<file path="config.mk">
export PLATFORM = asap7
export DESIGN_NAME = uart_rx_param
export DESIGN_NICKNAME = d
export VERILOG_FILES = /design/src/rtl/uart_rx_param.sv
export SDC_FILE = /design/constraint.sdc
export NUM_CORES = 1
export LEC_CHECK = 0
export BUFFER_PORTS_ARGS = -buffer_cell BUFx2_ASAP7_75t_R
export CAP_MARGIN = 40
export CORE_MARGIN = 1
export CORE_UTILIZATION = 30
export CORNER = BC
export CTS_BUF_LIST = BUFx8_ASAP7_75t_R BUFx16f_ASAP7_75t_R
export CTS_CLUSTER_DIAMETER = 8
export DETAILED_ROUTE_END_ITERATION = 8
export RECOVER_POWER = 50
export SLEW_MARGIN = 0
export SYNTH_ARGS = -nofsm -noshare
export SYNTH_HDL_FRONTEND = slang
export SYNTH_SLANG_ARGS = --single-unit
</file>
<file path="constraint.sdc">
# times in ps, capacitances in fF
create_clock -name clk -period 300 [get_ports clk]
set_input_delay 30 -clock clk [delete_from_list [all_inputs] [get_ports clk]]
set_output_delay 30 -clock clk [all_outputs]
set_load 2 [all_outputs]
</file>
<file path="src/rtl/uart_rx_param.sv">
// uart_rx_param -- oversampling UART receiver with one-word output buffer.
//
// Ports:
//   clk, rst     system clock (rising edge), synchronous active-high reset
//   rxd          asynchronous serial line, idle high
//   baud_div     clocks per baud tick minus 1
//   data_out     received word (LSB was sent first)
//   data_valid   data_out holds a word not yet taken by the consumer
//   data_ready   consumer accepts the word in data_out
//   frame_err    a stop bit of the word in data_out was sampled low
//   parity_err   parity check failed for the word in data_out
//   overrun      sticky: a completed frame was dropped because the buffer was full
//   busy         receiver is inside a frame (not IDLE, not BREAK)
module uart_rx_param #(
  parameter int DATA_BITS  = 8,
  parameter int OVERSAMPLE = 16,
  parameter int PARITY     = 0,
  parameter int STOP_BITS  = 1,
  parameter int DIV_W      = 16
) (
  input  logic                 clk,
  input  logic                 rst,
  input  logic                 rxd,
  input  logic [DIV_W-1:0]     baud_div,
  output logic [DATA_BITS-1:0] data_out,
  output logic                 data_valid,
  input  logic                 data_ready,
  output logic                 frame_err,
  output logic                 parity_err,
  output logic                 overrun,
  output logic                 busy
);

  localparam int OS_W  = $clog2(OVERSAMPLE);
  localparam int CNT_W = 4;
  localparam logic [OS_W-1:0]  OS_LAST  = OS_W'(OVERSAMPLE - 1);
  localparam logic [OS_W-1:0]  OS_HALF  = OS_W'(OVERSAMPLE / 2 - 1);
  localparam logic [CNT_W-1:0] DAT_LAST = CNT_W'(DATA_BITS - 1);
  localparam logic [CNT_W-1:0] STP_LAST = CNT_W'(STOP_BITS - 1);

  typedef enum logic [2:0] {
    S_IDLE, S_START, S_DATA, S_PARITY, S_STOP, S_BREAK
  } state_t;

  state_t               state;
  logic [1:0]           sync_q;
  logic                 rxs;
  logic [DIV_W-1:0]     div_cnt;
  logic                 tick;
  logic [OS_W-1:0]      os_cnt;
  logic [CNT_W-1:0]     bit_cnt;
  logic [DATA_BITS-1:0] shreg;
  logic                 fe_acc;
  logic                 pe_acc;
  logic                 start_clr;
  logic                 samp;
  logic                 complete;
  logic                 par_x;

  assign rxs       = sync_q[1];
  // >= rather than == so that shrinking baud_div mid-count wraps at once
  assign tick      = (div_cnt >= baud_div);
  assign start_clr = (state == S_IDLE) && !rxs;
  assign samp      = tick && (os_cnt == OS_LAST);
  assign complete  = (state == S_STOP) && samp && (bit_cnt == STP_LAST);
  assign par_x     = (^shreg) ^ rxs;

  always_ff @(posedge clk) begin
    if (rst) sync_q <= 2'b11;
    else     sync_q <= {sync_q[0], rxd};
  end

  always_ff @(posedge clk) begin
    if (rst || start_clr || tick) div_cnt <= '0;
    else                          div_cnt <= div_cnt + DIV_W'(1);
  end

  always_ff @(posedge clk) begin
    if (rst) begin
      state      <= S_IDLE;
      os_cnt     <= '0;
      bit_cnt    <= '0;
      shreg      <= '0;
      fe_acc     <= 1'b0;
      pe_acc     <= 1'b0;
      busy       <= 1'b0;
      data_out   <= '0;
      data_valid <= 1'b0;
      frame_err  <= 1'b0;
      parity_err <= 1'b0;
      overrun    <= 1'b0;
    end else begin
      case (state)
        S_IDLE: begin
          if (!rxs) begin
            state   <= S_START;
            os_cnt  <= '0;
            bit_cnt <= '0;
            fe_acc  <= 1'b0;
            pe_acc  <= 1'b0;
            busy    <= 1'b1;
          end
        end
        S_START: begin
          if (tick) begin
            if (os_cnt == OS_HALF) begin
              // Re-aligning the tick counter here puts every later sample
              // at the centre of its bit.
              os_cnt  <= '0;
              bit_cnt <= '0;
              if (rxs) begin
                state <= S_IDLE;
                busy  <= 1'b0;
              end else begin
                state <= S_DATA;
              end
            end else begin
              os_cnt <= os_cnt + OS_W'(1);
            end
          end
        end
        S_DATA: begin
          if (tick) begin
            if (os_cnt == OS_LAST) begin
              os_cnt <= '0;
              shreg  <= {rxs, shreg[DATA_BITS-1:1]};
              if (bit_cnt == DAT_LAST) begin
                bit_cnt <= '0;
                state   <= (PARITY != 0) ? S_PARITY : S_STOP;
              end else begin
                bit_cnt <= bit_cnt + CNT_W'(1);
              end
            end else begin
              os_cnt <= os_cnt + OS_W'(1);
            end
          end
        end
        S_PARITY: begin
          if (tick) begin
            if (os_cnt == OS_LAST) begin
              os_cnt  <= '0;
              bit_cnt <= '0;
              pe_acc  <= (PARITY == 1) ? ~par_x : par_x;
              state   <= S_STOP;
            end else begin
              os_cnt <= os_cnt + OS_W'(1);
            end
          end
        end
        S_STOP: begin
          if (tick) begin
            if (os_cnt == OS_LAST) begin
              os_cnt <= '0;
              fe_acc <= fe_acc | ~rxs;
              if (bit_cnt == STP_LAST) begin
                // A line still low at the last stop sample is a break:
                // park until it returns high so no bogus frames start.
                state   <= rxs ? S_IDLE : S_BREAK;
                bit_cnt <= '0;
                busy    <= 1'b0;
              end else begin
                bit_cnt <= bit_cnt + CNT_W'(1);
              end
            end else begin
              os_cnt <= os_cnt + OS_W'(1);
            end
          end
        end
        S_BREAK: begin
          if (rxs) state <= S_IDLE;
        end
        default: begin
          state <= S_IDLE;
          busy  <= 1'b0;
        end
      endcase

      // Output buffer: load on completion if empty or drained this cycle,
      // otherwise drop the frame and flag overrun.
      if (complete) begin
        if (!data_valid || data_ready) begin
          data_out   <= shreg;
          frame_err  <= fe_acc | ~rxs;
          parity_err <= pe_acc;
          data_valid <= 1'b1;
          if (data_valid) overrun <= 1'b0;
        end else begin
          overrun <= 1'b1;
        end
      end else if (data_valid && data_ready) begin
        data_valid <= 1'b0;
        overrun    <= 1'b0;
      end
    end
  end

endmodule

</file>
==> out/metrics.csv, run 1 <==
metric,value,unit
htreeDepth,2,
criticalPathCategory,reg2reg,
maxCapViolCount,0,
rows,45,
vias,3137,
avgSynthCellArea,0.127,µm²
die_w,14.3,µm
placed_cell_area,49.8,µm²
synth_async_sr_flop_share,0,%
initial_core_util,30.6,%
ff2ff_setup_slack,20,ps
fin_area,51.1,µm²
hold_end,sync_q[0],
grt_max_degree,27,
cts_inserted_buffers,5,
power_switching,0.000168,W
yosysWarnings,1,
clockRootBuffer,BUFx8,
slew_violations,0,
final-setup-viol-count,0,
ctsResizeCount,0,
p_leak,33.5,nW
rsz0062_at_grt,false,
maxSlewHeadroom,73.6,%
status,finished clean,
hold-path-cell-count,2,
grt_pass1_vias,2906,
cts_tree,done,
port_buffers,32,
synth_area_leaders,"DFFHQNx1, NAND2x1, OA211x2",
clkLatencyLatePin,39,ps
final.setup.tns,0,ps
fin_crit,280,ps
r2r-end,div_cnt[1],
fin_skew,3.00,ps
power.ir.vdd_worst,0.00304,V
wl_per_cell,1.70,µm
combPwrFrac,20.0,%
synth_top_cell_by_area,DFFHQNx1,
worst_setup_path_end_kind,flip-flop,
synth_seq_area_share,33.1,%
gr-usage-all-layers,4.78,%
cp_max_fo,16,
place_congestion,0.559,
drtIter0Drc,91,
tightest_slew,84.5,ps
nets,406,
grt_first_pass_wirelength,1320,µm
arrival,316,ps
regToRegStartpoint,div_cnt[12],
synth_common_cells,"DFFHQNx1, NAND2x1, INVx1, OA211x2, AND3x1",
dieArea,206,µm²
max_freq,3.58,GHz
synth_top_area_share,33.1,%
finalHoldViolations,0,
yosysUniqueCellTypes,37,
core_area,150,µm²
postCtsSetupBuffers,0,
cts.sinks,52,
dominantRegCellSynth,DFFHQNx1,
layout-drive-gt1-share,37.2,%
wirelength,810,µm
antenna_cells,0,
via_per_inst,6.58,
r2r_cells,7,
path_cells,XNOR2x1 > OR5x1 > OR5x1 > AO21x2 > AND2x2 > AND3x1 > AND2x2,
synth_seq_cells,52,
critPathMaxStageDelay,51,ps
crit_path_start_kind,flip-flop,
drc,0,
synth.most_common_cell,DFFHQNx1,
synth_fp_nets,380,
antenna_left,0,
fillers,699,
dp_hpwl,600,µm
clock_path_buffers,2,
hold_start,rxd,
power.internal,0.000432,W
die_y,14.3,µm
hold_path_class,in2reg,
seq_power_share,46.3,%
firstDrtPassIters,4,
syn_to_final_growth,11.6,%
cp_slowest_cell,DFFHQNx1,
power.density,11700,nW/µm²
ctsHoldBuffers,0,
clockPowerShare,33.7,%
path_clk_slew,15,ps
worstPathRequired,336,ps
grt_overflow,0,
layout_worst_path_cycle_share,93.2,%
syn_inst,360,
io_pins,33,
switching_share,28.0,%
syn-cell-area,45.8,µm²
## placed cells by master, fill, tap and decap left out, types with 11 or more instances in the layout
cell type,instances
OR3x1,11
AND2x2,18
AO21x1,12
DFFHQNx1,52
OAI21x1,13
XNOR2x2,16
AND3x1,22
BUFx2,34
NAND2x1,46
OR2x2,12
INVx1,37
OA211x2,31
## worst max path at each step
| stage | from | to | slack, ps | cells after the start |
|---|---|---|---|---|
| finish | div_cnt[12] | div_cnt[1] | 20 | 7 |
| CTS | div_cnt[2] | div_cnt[14] | 26 | 7 |
| global placement | div_cnt[2] | div_cnt[14] | 24 | 7 |
| detailed placement | div_cnt[2] | div_cnt[14] | 22 | 7 |
| global route | div_cnt[7] | div_cnt[14] | 16 | 7 |
| floorplan | div_cnt[2] | div_cnt[14] | 31 | 7 |
## flip-flops by register name, indices dropped and copies added, names as in the netlist, 2 cells and up
name      cells
data_out      8
div_cnt      16
os_cnt        4
bit_cnt       4
sync_q        2
state         3
shreg         8
## stage by stage
step	utilization, %	worst slack (ps)	total power [W]	instances	hold WS, ps
2_1_floorplan	-	31.5	0.000388	360	30.4
3_3_place_gp	33.3	23.9	0.000406	469	31.7
3_5_place_dp	33.3	21.9	0.000407	469	31.8
4_1_cts	34.2	25.5	0.000604	477	4.65
5_1_grt	34.1	16.1	0.000615	477	4.66
6_report	34.1	20.5	0.000600	477	5.39
## kinds of logic (layout without fill, tap and decap cells)
group / after synthesis / in the layout / synth area share (%)
adders and majority gates: 3 / 3 / 0.860
AOI/OAI and AO/OA: 82 / 82 / 21.8
DFF: 52 / 52 / 33.1
buffers and inverters: 54 / 81 / 6.47
xor gates and xnor gates: 22 / 22 / 7.81
and+or+nand+nor: 147 / 147 / 29.9
## final cells by class
class	instances	area, µm²	share of cell area (%)
Sequential cell	52	15.2	29.7
Inverter	36	1.57	3.08
Clock buffer	6	1.20	2.34
Multi-Input combinational cell	254	27.6	54.1
Tap cell	90	2.62	5.14
Clock inverter	2	0.146	0.285
Timing Repair Buffer	37	2.74	5.37
## worst max-delay path: cells and delay by family (launching register included)
| family | cells | cell delay, ps |
|---|---|---|
| simple gates | 5 | 165 |
| flops | 1 | 51 |
| compound gates | 1 | 33 |
| xor+xnor | 1 | 21 |
## layer usage
| metal | up-vias | part of all wire (%) | wire, µm | track usage (%) |
|---|---|---|---|---|
| M1 | 1299 | - | - | - |
| M2 | 1696 | 43 | 350 | 10.8 |
| M4 | 16 | 6.4 | 52 | 1.58 |
| M3 | 126 | 49 | 393 | 9.72 |
| M7 | - | 0 | 0 | 0 |
| M5 | 0 | 1.9 | 15 | 1.03 |
| M6 | 0 | 0 | 0 | 0 |
## power groups by stage
stage / Sequential, W / Clock (W) / Combinational (W)
6_report: 0.000278 / 0.000202 / 0.000120
5_1_grt: 0.000278 / 0.000212 / 0.000125
4_1_cts: 0.000278 / 0.000205 / 0.000120
3_5_place_dp: 0.000287 / 0 / 0.000120
3_3_place_gp: 0.000287 / 0 / 0.000119
2_1_floorplan: 0.000283 / 0 / 0.000105
No activity file was read; power rests on OpenSTA's default activity.
==> run 2: changes to the inputs <==
--- a/config.mk
+++ b/config.mk
@@ -13,7 +13,7 @@
 export CTS_BUF_LIST = BUFx8_ASAP7_75t_R BUFx16f_ASAP7_75t_R
 export CTS_CLUSTER_DIAMETER = 8
 export DETAILED_ROUTE_END_ITERATION = 8
-export RECOVER_POWER = 50
+export RECOVER_POWER = 25
 export SLEW_MARGIN = 0
 export SYNTH_ARGS = -nofsm -noshare
 export SYNTH_HDL_FRONTEND = slang
==> run 2 against run 1 <==
  * Clock power barely moved
  * Worst setup slack did not move
  * Count of clock-buffer cells in the layout did not move
  * Flip-flop and latch count did not move
  * Critical endpoint unchanged
  * Highest routed layer unchanged
  * Routed wire length did not move
  * Combinational power barely moved
  * First-iteration DRC count did not move
  * Clock skew did not move
==> out/metrics.csv, run 2 (synthesis results as in run 1) <==
metric,value,unit,change
status,finished clean,,
via_per_inst,6.58,,unchanged
worstPathRequired,336,ps,about the same
die_y,14.3,µm,unchanged
worst_setup_path_end_kind,flip-flop,,
postCtsSetupBuffers,0,,unchanged
dr_wl_m4,52,µm,unchanged
layout_commonest_cell,DFFHQNx1,,
layout_worst_path_cycle_share,93.2,%,unchanged
criticalPathCategory,reg2reg,,
ctsHoldBuffers,0,,unchanged
initial_core_util,30.6,%,unchanged
cts_inserted_buffers,5,,unchanged
maxSlewHeadroom,73.6,%,unchanged
ctsResizeCount,0,,unchanged
m3_length,393,µm,unchanged
dieArea,206,µm²,unchanged
hold_path_class,in2reg,,
power.ir.vdd_worst,0.00304,V,unchanged
wirelength,810,µm,unchanged
final.setup.tns,0,ps,unchanged
grt_overflow,0,,unchanged
drtIter0Drc,91,,unchanged
maxCapViolCount,0,,unchanged
cts_tree,done,,
grt_first_pass_wirelength,1320,µm,unchanged
grt_pass1_vias,2906,,unchanged
crit_path_start_kind,flip-flop,,
tightest_slew,84.5,ps,unchanged
layout-drive-gt1-share,37.2,%,unchanged
wl_per_cell,1.70,µm,unchanged
dp_hpwl,600,µm,unchanged
cp_max_fo,16,,unchanged
port_buffers,32,,unchanged
slew_violations,0,,unchanged
syn_to_final_growth,11.7,%,about the same
arrival,316,ps,about the same
path_clk_slew,15,ps,about the same
max_freq,3.58,GHz,unchanged
firstDrtPassIters,4,,unchanged
finalHoldViolations,0,,unchanged
vias,3137,,unchanged
cts.sinks,52,,unchanged
nets,406,,unchanged
die_w,14.3,µm,unchanged
antenna_cells,0,,unchanged
largest_register_ffs,16,,unchanged
top_register,div_cnt,,
final_cell_mix,"DFFHQNx1, NAND2x1, INVx1",,
final-setup-viol-count,0,,unchanged
reg_top3,"div_cnt (16), data_out (8), shreg (8)",,
antenna_left,0,,unchanged
htreeDepth,2,,unchanged
power.density,11700,nW/µm²,about the same
place_congestion,0.559,,unchanged
clockRootBuffer,BUFx8,,
gr-usage-all-layers,4.78,%,unchanged
fillers,700,,+0.14%
p_leak,33.6,nW,+0.16%
clock_path_buffers,2,,unchanged
grt_max_degree,27,,unchanged
p_total,0.000600,W,about the same
core_area,150,µm²,unchanged
wl_m2,350,µm,unchanged
fin_crit,280,ps,unchanged
drc,0,,unchanged
fin_skew,3.00,ps,unchanged
io_pins,33,,unchanged
rsz0062_at_grt,false,,
clkLatencyLatePin,39,ps,about the same
rows,45,,unchanged
[run 2: cell count changes in the layout (fill, tap and decap cells not counted)]
cell   previous run  this run
BUFx3             3         4
BUFx2            34        33
[run 2: per-layer routing]
metal  part of all wire [%]  vias to the layer above  track usage (%)
M1                        -                     1299                -
M2                       43                     1696             10.8
M3                       49                      126             9.72
M4                      6.4                       16             1.58
M5                      1.9                        0             1.03
M6                        0                        0                0
M7                        0                        -                0
[run 2: critical path, stage by stage, from the launching register on]
cell and delay (ps):
DFFHQNx1 51, XNOR2x1 21, OR5x1 36, OR5x1 33, AO21x2 33, AND2x2 28, AND3x1 39, AND2x2 30
[run 2: worst paths after layout]
path / slack, ps / endpoint / cells after the start / startpoint
max: 20 / div_cnt[1] / 7 / div_cnt[12]
min: 5 / sync_q[0] / 2 / rxd
max reg2reg: 20 / div_cnt[1] / 7 / div_cnt[12]
min reg2reg: 31 / sync_q[1] / 1 / sync_q[0]
[run 2: cell type report]
class	instances	area, µm²	share of cell area, %
Inverter	36	1.57	3.08
Sequential cell	52	15.2	29.7
Clock buffer	6	1.20	2.34
Tap cell	90	2.62	5.14
Timing Repair Buffer	37	2.76	5.39
Clock inverter	2	0.146	0.285
Multi-Input combinational cell	254	27.6	54.1
[run 2: through the flow]
step	utilization, %	instances	setup slack (ps)	hold WS (ps)	cell area [µm²]
5_1_grt	34.2	477	16.1	4.66	51.1
3_5_place_dp	33.3	469	21.9	31.8	49.8
3_3_place_gp	33.3	469	23.9	31.7	49.8
4_1_cts	34.2	477	25.5	4.65	51.1
2_1_floorplan	-	360	31.5	30.4	45.8
6_report	34.2	477	20.5	5.39	51.1
[run 2: report_power, final]
group	switching [W]	leakage (nW)	internal (W)
clock	0.0000927	1.19	0.000109
combinational	0.0000664	23.9	0.0000534
sequential	0.00000886	8.51	0.000269
==> run 3: changes to the inputs <==
--- a/config.mk
+++ b/config.mk
@@ -6,7 +6,7 @@
 export NUM_CORES = 1
 export LEC_CHECK = 0
 export BUFFER_PORTS_ARGS = -buffer_cell BUFx2_ASAP7_75t_R
-export CAP_MARGIN = 40
+export CAP_MARGIN = 20
 export CORE_MARGIN = 1
 export CORE_UTILIZATION = 30
 export CORNER = BC
==> constraint.sdc (replaced) <==
# times in ps, capacitances in fF
create_clock -name clk -period 300 [get_ports clk]
set_input_delay 0 -clock clk [delete_from_list [all_inputs] [get_ports clk]]
set_output_delay 0 -clock clk [all_outputs]
set_load 2 [all_outputs]
==> run 3 against run 2 <==
  * Maximum frequency rose by 1.2%
  * Largest power group unchanged
  * Worst hold slack improved by 1.3 ps
  * Register-to-register slack improved by 3 ps
  * Worst setup slack improved by 3.4 ps
==> out/metrics.csv, run 3 (synthesis results as in run 1) <==
metric,value,unit,change
status,finished clean,,
fin_crit,276,ps,-3.42 ps
wl_per_cell,1.68,µm,-0.84%
grt_pass1_vias,3016,,+3.8%
use_m2,10.8,%,+0.044 points
maxSlewHeadroom,74.6,%,+1.1 points
crit_path_start_kind,flip-flop,,
cts.sinks,52,,unchanged
layout-drive-gt1-share,39.0,%,+1.8 points
path_clk_slew,16,ps,about the same
tightest_slew,81.2,ps,-3.37 ps
clock_path_buffers,2,,unchanged
grt_overflow,0,,unchanged
power_switching,0.000168,W,about the same
vias,3186,,+1.6%
ctsResizeCount,0,,unchanged
die_y,14.3,µm,unchanged
firstDrtPassIters,3,,-1
dr_wl_m4,55,µm,+5.8%
power.density,11600,nW/µm²,-1.2%
cts_tree,done,,
worst_setup_path_end_kind,flip-flop,,
maxCapViolCount,0,,unchanged
combPwrFrac,20.4,%,+0.4 points
core_area,150,µm²,unchanged
initial_core_util,30.6,%,unchanged
reg_top3,"div_cnt (16), data_out (8), shreg (8)",,
largest_register_ffs,16,,unchanged
m3_length,411,µm,+4.6%
drtIter0Drc,77,,-15%
final.setup.tns,0,ps,unchanged
p_total,0.000601,W,+0.18%
final-setup-viol-count,0,,unchanged
port_buffers,32,,unchanged
m4_usage,1.88,%,+0.30 points
rows,45,,unchanged
switching_share,28.0,%,-0.042 points
antenna_left,0,,unchanged
htreeDepth,2,,unchanged
rsz0062_at_grt,false,,
layout_worst_path_cycle_share,92.0,%,-1.1 points
fin_skew,2.67,ps,-0.330 ps
placed_cell_area,49.8,µm²,+0.18%
max_freq,3.62,GHz,+1.2%
seq_power_share,46.3,%,about the same
drc,0,,unchanged
grt_max_degree,27,,unchanged
syn_to_final_growth,13.3,%,
grt_first_pass_wirelength,1360,µm,+3.0%
arrival,307,ps,-9 ps
layout_commonest_cell,DFFHQNx1,,
dp_hpwl,602,µm,+0.35%
wl_m2,337,µm,-3.7%
place_congestion,0.555,,-0.66%
top_register,div_cnt,,
finalHoldViolations,0,,unchanged
worstPathRequired,331,ps,-5 ps
gr-usage-m3,10.2,%,+0.50 points
slew_violations,0,,unchanged
via_per_inst,6.54,,-0.52%
cts_inserted_buffers,5,,unchanged
antenna_cells,0,,unchanged
die_w,14.3,µm,unchanged
cp_max_fo,5,,-11
hold_path_class,in2reg,,
fillers,709,,+1.3%
p_leak,34.2,nW,+1.7%
busiest_layer,M2,,
clockRootBuffer,BUFx8,,
final_cell_mix,"DFFHQNx1, NAND2x1, BUFx2",,
power.internal,0.000433,W,+0.23%
nets,416,,+2.5%
power.ir.vdd_worst,0.00310,V,+1.7%
criticalPathCategory,reg2reg,,
wirelength,820,µm,+1.2%
clockPowerShare,33.3,%,-0.4 points
dieArea,206,µm²,unchanged
fin_area,51.8,µm²,+1.4%
gr-usage-all-layers,4.96,%,+0.19 points
clkLatencyLatePin,39,ps,about the same
final_util,34.6,%,+0.49 points
io_pins,33,,unchanged
## run 3: path summary, 6_finish.rpt
kind | start | endpoint | slack [ps] | cells past startpoint
setup / recovery | div_cnt[2] | div_cnt[14] | 24 | 7
hold / removal | data_ready | data_valid | 7 | 5
setup reg to reg | div_cnt[2] | div_cnt[14] | 24 | 7
hold reg to reg | sync_q[0] | sync_q[1] | 31 | 1
## run 3: layer usage
layer	up-vias	share of wire [%]
M4	21	6.7
M3	137	50
M6	0	0
M7	-	0
M1	1318	-
M5	0	2.0
M2	1710	41
## run 3: area by class of cell
type                            instances  area [µm²]  share of cell area, %
Clock buffer                            6        1.20                   2.31
Clock inverter                          2       0.131                  0.253
Sequential cell                        52        15.2                   29.3
Tap cell                               90        2.62                   5.06
Inverter                               36        1.57                   3.04
Timing Repair Buffer                   47        3.50                   6.75
Multi-Input combinational cell        254        27.6                   53.3
## run 3: power by group through the flow
stage / sequential, W / clock, W / combinational [W]
global route: 0.000278 / 0.000210 / 0.000128
detailed placement: 0.000287 / 0 / 0.000120
global placement: 0.000287 / 0 / 0.000119
finish: 0.000278 / 0.000200 / 0.000123
CTS: 0.000278 / 0.000203 / 0.000122
floorplan: 0.000283 / 0 / 0.000105
## run 3: metrics by stage
| step | instances | worst slack, ps | hold slack (ps) |
|---|---|---|---|
| 2_1_floorplan | 360 | 31.5 | 1.46 |
| 3_3_place_gp | 470 | 24.1 | 16.5 |
| 3_5_place_dp | 470 | 22.1 | 16.3 |
| 4_1_cts | 487 | 25.3 | 5.75 |
| 5_1_grt | 487 | 16.6 | 7.64 |
| 6_report | 487 | 23.9 | 6.66 |
## run 3: what timing repair did
| action | 4_1_cts | 5_1_grt |
|---|---|---|
| setup buffers | 0 | 0 |
| endpoints found under the hold margin | 8 | 0 |
| hold buffers | 9 | 0 |
## run 3: critical path: stages (launching register included)
cell and delay (ps):
DFFHQNx1 50, OR5x1 44, OR3x1 32, OR3x1 32, OR4x1 38, OR3x1 30
XOR2x2 27, AND2x2 14
